===== config.mk =====
export PLATFORM = ihp-sg13g2
export DESIGN_NAME = periph_bridge_ws
export DESIGN_NICKNAME = d
export VERILOG_FILES = /design/src/rtl/periph_bridge_ws.sv
export SDC_FILE = /design/constraint.sdc
export NUM_CORES = 1
export LEC_CHECK = 0
export BUFFER_PORTS_ARGS = -buffer_cell sg13g2_buf_2
export CORE_MARGIN = 20
export CORE_UTILIZATION = 53
export CTS_CLUSTER_DIAMETER = 60
export DETAILED_ROUTE_END_ITERATION = 12
export GPL_ROUTABILITY_DRIVEN = 0
export PLACE_DENSITY = 0.89
export SLEW_MARGIN = 5
export SYNTH_ARGS = -nofsm -noshare
export SYNTH_HDL_FRONTEND = slang
export SYNTH_SLANG_ARGS = --single-unit

===== constraint.sdc =====
create_clock -name clk -period 2.34 [get_ports clk]
set_clock_uncertainty 0.05 [all_clocks]
set_input_delay 0.468 -clock clk [delete_from_list [all_inputs] [get_ports clk]]
set_output_delay 0.468 -clock clk [all_outputs]
set_load 0.01 [all_outputs]

===== src/rtl/periph_bridge_ws.sv =====
// periph_bridge_ws: bridges the CPU data port to NDEV memory-mapped devices.
// Each device owns one STRIDE-byte window starting at BASE. A control window
// follows the last device window and holds the interrupt registers PEND and
// MASK, plus ERRADDR. Device accesses use a sel/ack handshake, so a device may
// insert wait states. A device that never acks is timed out after TIMEOUT edges.
//
// Ports:
//   clk, reset                    clock, synchronous active-high reset
//   cpu_req/we/addr/wd            CPU request (sampled in IDLE only)
//   cpu_ready/rd/err              one-cycle completion pulse with data and error flag
//   dev_sel/we/addr/wd            registered device strobes (one-hot select, window offset)
//   dev_rd/ack                    per-device read data (32 bits each) and completion
//   dev_irq                       per-device interrupt requests
//   pr_ip                         registered PEND & MASK to CP0 IP[15:10]
module periph_bridge_ws #(
  parameter int unsigned NDEV     = 6,
  parameter logic [31:0] BASE     = 32'h0000_7F00,
  parameter int unsigned STRIDE   = 16,
  parameter int unsigned TIMEOUT  = 15,
  parameter logic [5:0]  IRQ_EDGE = 6'b000001
) (
  input  logic                 clk,
  input  logic                 reset,
  input  logic                 cpu_req,
  input  logic                 cpu_we,
  input  logic [31:0]          cpu_addr,
  input  logic [31:0]          cpu_wd,
  output logic                 cpu_ready,
  output logic [31:0]          cpu_rd,
  output logic                 cpu_err,
  output logic [NDEV-1:0]      dev_sel,
  output logic                 dev_we,
  output logic [31:0]          dev_addr,
  output logic [31:0]          dev_wd,
  input  logic [32*NDEV-1:0]   dev_rd,
  input  logic [NDEV-1:0]      dev_ack,
  input  logic [NDEV-1:0]      dev_irq,
  output logic [5:0]           pr_ip
);

  localparam int unsigned     Shift       = $clog2(STRIDE);
  localparam logic [31:0]     OffMask     = 32'(STRIDE - 1);
  localparam logic [7:0]      TimeoutLast = 8'(TIMEOUT - 1);
  localparam logic [NDEV-1:0] EdgeMask    = IRQ_EDGE[NDEV-1:0];
  localparam logic [31:0]     ErrData     = 32'hFFFF_FFFF;

  typedef enum logic [1:0] {StIdle, StAccess, StDone} state_e;

  state_e            state_q;
  logic [7:0]        cnt_q;
  logic [2:0]        idx_q;
  logic [31:0]       addr_q;
  logic              cpu_ready_q;
  logic [31:0]       cpu_rd_q;
  logic              cpu_err_q;
  logic [NDEV-1:0]   dev_sel_q;
  logic              dev_we_q;
  logic [31:0]       dev_addr_q;
  logic [31:0]       dev_wd_q;
  logic [NDEV-1:0]   pend_q, pend_d;
  logic [NDEV-1:0]   mask_q;
  logic [31:0]       erraddr_q;
  logic [NDEV-1:0]   irq_hist_q;
  logic [5:0]        pr_ip_q;

  // Address decode: window number and offset relative to BASE.
  logic [31:0]     rel, win, off;
  logic            in_range, is_dev, is_ctl;
  logic [NDEV-1:0] sel_onehot;

  assign rel      = cpu_addr - BASE;
  assign win      = rel >> Shift;
  assign off      = rel & OffMask;
  assign in_range = (cpu_addr >= BASE);
  assign is_dev   = in_range && (win < NDEV);
  assign is_ctl   = in_range && (win == NDEV);

  always_comb begin
    sel_onehot = '0;
    for (int i = 0; i < int'(NDEV); i++) begin
      sel_onehot[i] = (win == 32'(i));
    end
  end

  // Read data slice and ack of the latched device.
  logic [31:0] rd_slice;
  logic        ack_sel;

  always_comb begin
    rd_slice = '0;
    ack_sel  = 1'b0;
    for (int i = 0; i < int'(NDEV); i++) begin
      if (idx_q == i[2:0]) begin
        rd_slice = dev_rd[32*i +: 32];
        ack_sel  = dev_ack[i];
      end
    end
  end

  // Control window read mux.
  logic [31:0] ctl_rdata;

  always_comb begin
    ctl_rdata = '0;
    case (off)
      32'h0:   ctl_rdata = 32'(pend_q);
      32'h4:   ctl_rdata = 32'(mask_q);
      32'h8:   ctl_rdata = erraddr_q;
      default: ctl_rdata = '0;
    endcase
  end

  // Pending register: edge channels latch rises and clear on W1C, with a
  // same-edge rise taking precedence; level channels just track dev_irq.
  logic [NDEV-1:0] pend_clr, irq_rise;

  always_comb begin
    pend_clr = '0;
    if (state_q == StIdle && cpu_req && is_ctl && cpu_we && off == 32'h0) begin
      pend_clr = cpu_wd[NDEV-1:0];
    end
    irq_rise = dev_irq & ~irq_hist_q;
    pend_d   = (EdgeMask & (irq_rise | (pend_q & ~pend_clr))) | (~EdgeMask & dev_irq);
  end

  always_ff @(posedge clk) begin
    if (reset) begin
      state_q     <= StIdle;
      cnt_q       <= '0;
      idx_q       <= '0;
      addr_q      <= '0;
      cpu_ready_q <= 1'b0;
      cpu_rd_q    <= '0;
      cpu_err_q   <= 1'b0;
      dev_sel_q   <= '0;
      dev_we_q    <= 1'b0;
      dev_addr_q  <= '0;
      dev_wd_q    <= '0;
      pend_q      <= '0;
      mask_q      <= '0;
      erraddr_q   <= '0;
      irq_hist_q  <= '0;
      pr_ip_q     <= '0;
    end else begin
      irq_hist_q <= dev_irq;
      pend_q     <= pend_d;
      // Uses the pre-edge PEND/MASK, so pr_ip lags both by one edge.
      pr_ip_q    <= 6'(pend_q & mask_q);

      unique case (state_q)
        StIdle: begin
          if (cpu_req) begin
            if (is_dev) begin
              state_q    <= StAccess;
              cnt_q      <= '0;
              idx_q      <= win[2:0];
              addr_q     <= cpu_addr;
              dev_sel_q  <= sel_onehot;
              dev_we_q   <= cpu_we;
              dev_addr_q <= off;
              dev_wd_q   <= cpu_wd;
            end else if (is_ctl) begin
              state_q     <= StDone;
              cpu_ready_q <= 1'b1;
              cpu_err_q   <= 1'b0;
              if (cpu_we) begin
                cpu_rd_q <= '0;
                if (off == 32'h4) begin
                  mask_q <= cpu_wd[NDEV-1:0];
                end
              end else begin
                cpu_rd_q <= ctl_rdata;
              end
            end else begin
              state_q     <= StDone;
              cpu_ready_q <= 1'b1;
              cpu_err_q   <= 1'b1;
              cpu_rd_q    <= ErrData;
              erraddr_q   <= cpu_addr;
            end
          end
        end

        StAccess: begin
          // An ack on the last allowed edge is checked first, so it beats the timeout.
          if (ack_sel) begin
            state_q     <= StDone;
            cpu_ready_q <= 1'b1;
            cpu_err_q   <= 1'b0;
            cpu_rd_q    <= dev_we_q ? 32'h0 : rd_slice;
            dev_sel_q   <= '0;
            dev_we_q    <= 1'b0;
          end else if (cnt_q == TimeoutLast) begin
            state_q     <= StDone;
            cpu_ready_q <= 1'b1;
            cpu_err_q   <= 1'b1;
            cpu_rd_q    <= ErrData;
            erraddr_q   <= addr_q;
            dev_sel_q   <= '0;
            dev_we_q    <= 1'b0;
          end else begin
            cnt_q <= cnt_q + 8'd1;
          end
        end

        StDone: begin
          cpu_ready_q <= 1'b0;
          state_q     <= StIdle;
        end

        default: begin
          state_q <= StIdle;
        end
      endcase
    end
  end

  assign cpu_ready = cpu_ready_q;
  assign cpu_rd    = cpu_rd_q;
  assign cpu_err   = cpu_err_q;
  assign dev_sel   = dev_sel_q;
  assign dev_we    = dev_we_q;
  assign dev_addr  = dev_addr_q;
  assign dev_wd    = dev_wd_q;
  assign pr_ip     = pr_ip_q;

endmodule


==> impl_metrics.env <==
export IMPL_ff_latch_area_mm2=0.008132
export IMPL_multi_input_area_mm2=0.008422
export IMPL_antennaDiodeCount=0
export IMPL_antenna_left=0
export IMPL_cts_max_level=5
export IMPL_endpoint_kind="flip-flop"
export IMPL_dpl_hpwl_um=45840
export IMPL_grt_max_degree=17
export IMPL_yosysWarnings=1
export IMPL_wl_per_cell_um=31.65
export IMPL_cp_top_family="compound AO/OA/AOI/OAI gates"
export IMPL_portBuffers=354
export IMPL_netlist_top_cells_area="dfrbpq_1 (44%), a21oi_1 (6.0%), nand2_1 (5.3%), a221oi_1 (5.1%), buf_1 (4.0%)"
export IMPL_synthSimpleGateAreaFrac_pct=21.12
export IMPL_final_period_utilization_pct=92.16
export IMPL_vias=11150
export IMPL_synthMuxAreaShare_pct=5.405
export IMPL_io_pins=383
export IMPL_synth_compound_area_share_pct=19.25
export IMPL_arrival_ns=2.31
export IMPL_die_area_mm2=0.05121
export IMPL_ys_flop_type="dfrbpq_1"
export IMPL_slew_violations=0
export IMPL_max_stage_delay_ns=0.31
export IMPL_report_final_hold_viol_count=0
export IMPL_antenna_found_initial=0
export IMPL_fillerInstances=1466
export IMPL_r2r_start="idx_q[1]"
export IMPL_finalCriticalPeriod_ns=2.157
export IMPL_vdd_drop_max_uv=9700
export IMPL_ys_seq_area_share_pct=44.21
export IMPL_min_path_cells=2
export IMPL_power_leakage_nw=771.0
export IMPL_insertion_delay_ns=0.38
export IMPL_yosys_area_top_type="dfrbpq_1"
export IMPL_cp_max_fo=8
export IMPL_violations="fanout limit"
export IMPL_synth_top_area_share_pct=44.21
export IMPL_rr_endpoint="erraddr_q[11]"
export IMPL_synth_cell_area_mm2=0.01840
export IMPL_worst_path_buf_inv=1
export IMPL_max_slew_margin_pct=85.09
export IMPL_cts_path_max_buffers=3
export IMPL_cts_sinks=166
export IMPL_firstDrtPassIters=5
export IMPL_slowest_stage="dfrbpq_1"
export IMPL_min_from="dev_irq[4]"
export IMPL_syn_inst=1191
export IMPL_synth_comb_area_leader="simple AND/OR/NAND/NOR gates"
export IMPL_grt_util_all_layers_pct=14.15
export IMPL_top_layer_used="Metal5"
export IMPL_tightest_slew_ns=0.3738
export IMPL_setup_viol=0
export IMPL_routed_wirelength_um=56570
export IMPL_syn_to_final_growth_pct=31.49
export IMPL_cts_tree="done"
export IMPL_crit_type="flip-flop to flip-flop"
export IMPL_layout_nets=2055
export IMPL_rrSetupSlack_ns=0.18
export IMPL_path_cells="mux2_1 > a22oi_1 > a21o_2 > and4_1 > nand2_2 > buf_1 > a221oi_1"
export IMPL_tns_ns=0
export IMPL_start_util_pct=54.58
export IMPL_hold_class="primary input to flip-flop"
export IMPL_required_ns=2.50
export IMPL_die_w_um=226.3
export IMPL_grt_pass1_vias=10740
export IMPL_synthTopCellsByCount="dfrbpq_1 (166), nand2_1 (134), a21oi_1 (122), buf_1 (101), o21ai_1 (78)"
export IMPL_ctsRootBufferMaster="buf_8"
export IMPL_grt_pass1_wl_um=82140
export IMPL_cp_start_kind="flip-flop"
export IMPL_synth_most_common_cell="dfrbpq_1"
export IMPL_rsz0062_at_grt="no"
export IMPL_wl_metal3_um=25870
export IMPL_cts_buffers=49
export IMPL_yosys_register_bits=166
export IMPL_final_layout_size_suffix_gt1_share_pct=24.06
export IMPL_drv_cap=0
export IMPL_fmax_mhz=463.7
export IMPL_status="finished, violations left"
export IMPL_core_area_mm2=0.03370
export IMPL_die_height_um=226.3
export IMPL_tap_cells=0
export IMPL_path_clk_slew_ns=0.03
export IMPL_syn_avg_cell_area_um2=15.45
export IMPL_drv_fanout=1
export IMPL_reg2regPathDepth=7
export IMPL_hold_end="pend_q[4]"
export IMPL_wl_metal2_um=25550
export IMPL_wl_metal4_um=4733
export IMPL_cts_hold_buffers=0
export IMPL_route_detailed_drc=0
export IMPL_avgViaCountPerCell=6.242
export IMPL_yosysUniqueCellTypes=38
export IMPL_row_count=48
export IMPL_grt_ovfl_total=0
export IMPL_fin_util_pct=71.77
export IMPL_drt_initial_drc_count=882
export IMPL_synth_xor_area_share_pct=0
export IMPL_power_density_mw_per_mm2=310.3
layer usage:
metal	vias up	track usage [%]
Metal3	640	22.57
Metal5	-	0.3112
Metal1	5323	-
Metal2	5165	33.49
Metal4	26	1.542
worst max-delay path by stage:
stage,to,from,cells past startpoint
finish,erraddr_q[11],idx_q[1],7
global route,erraddr_q[11],idx_q[1],7
CTS,cpu_rd[10],idx_q[0],7
detailed placement,cpu_rd[7],cpu_addr[11],8
global placement,cpu_rd[10],cpu_addr[11],8
floorplan,erraddr_q[15],cpu_addr[16],11
kinds of logic after synthesis:
| group | after synthesis |
|---|---|
| DFF | 166 |
| buffers and inverters | 208 |
| muxes | 46 |
| other | 2 |
| AOI/OAI and AO/OA | 333 |
| and+or+nand+nor | 436 |
state kept, by name (all words and copies together) (netlist names):
name and flops:
addr_q 30, cnt_q 8, cpu_err 1, cpu_rd 32, cpu_ready 1, dev_sel 6
dev_wd 32, dev_we 1, erraddr_q 32, idx_q 2, irq_hist_q 1, mask_q 6
pend_q 6, pr_ip 6, state_q 2
worst reg2reg max path, delay by kind of cell, from the launching register on:
family,cells,stage delay (ns)
AOI/OAI and AO/OA,3,0.78
buffers and inverters,1,0.18
DFF,1,0.31
muxes,1,0.24
and+or+nand+nor,2,0.42
layout make-up:
class	instances	share of cell area (%)
clock buffer	49	6.218
multi-input combinational	815	34.82
timing repair buffer	500	18.11
inverter	57	1.283
tie	194	5.821
sequential	166	33.62
clock inverter	6	0.1350
metrics by stage:
| step | worst slack, ns | hold WS, ns | power (mW) | std cells | area, um2 |
|---|---|---|---|---|---|
| finish | 0.1835 | 0.1998 | 7.506 | 1787 | 24190 |
| global route | 0.06780 | 0.1447 | 7.693 | 1787 | 24190 |
| global placement | 0.2651 | 0.2128 | 4.505 | 1730 | 22630 |
| floorplan | 0.5254 | 0.2034 | 4.268 | 1383 | 19790 |
| CTS | 0.1769 | 0.1705 | 7.493 | 1785 | 24170 |
| detailed placement | 0.1708 | 0.2151 | 4.520 | 1730 | 22630 |
placed cells by master, fill, tap and decap left out, types with 2 or more instances in the layout:
cell type and count:
a21o_1 21, a21oi_1 122, a221oi_1 65, a22oi_1 45, and2_1 67, and3_1 14, and4_1 3, buf_1 135
buf_16 16, buf_2 357, buf_4 3, buf_8 38, dfrbpq_1 166, inv_1 63, mux2_1 38, mux4_1 8
nand2_1 134, nand2_2 2, nand2b_1 28, nand3_1 70, nand3b_1 4, nand4_1 11, nor2_1 31, nor2_2 4
nor2b_1 23, nor2b_2 2, nor3_1 17, nor4_1 11, nor4_2 4, o21ai_1 78, or2_1 4, or4_1 5
tiehi 166, tielo 28
where the power goes:
group | switching [mW] | total, mW | internal, mW
sequential | 0.0391 | 3.99 | 3.95
combinational | 0.285 | 0.531 | 0.246
clock | 0.949 | 2.98 | 2.03
total | 1.27 | 7.51 | 6.23
what timing repair did:
| action | in CTS | in global routing |
|---|---|---|
| resized for setup | 0 | 0 |
| setup buffers | 0 | 2 |
| endpoints found under the setup margin | 0 | 2 |
No activity file was read; power rests on OpenSTA's default activity.
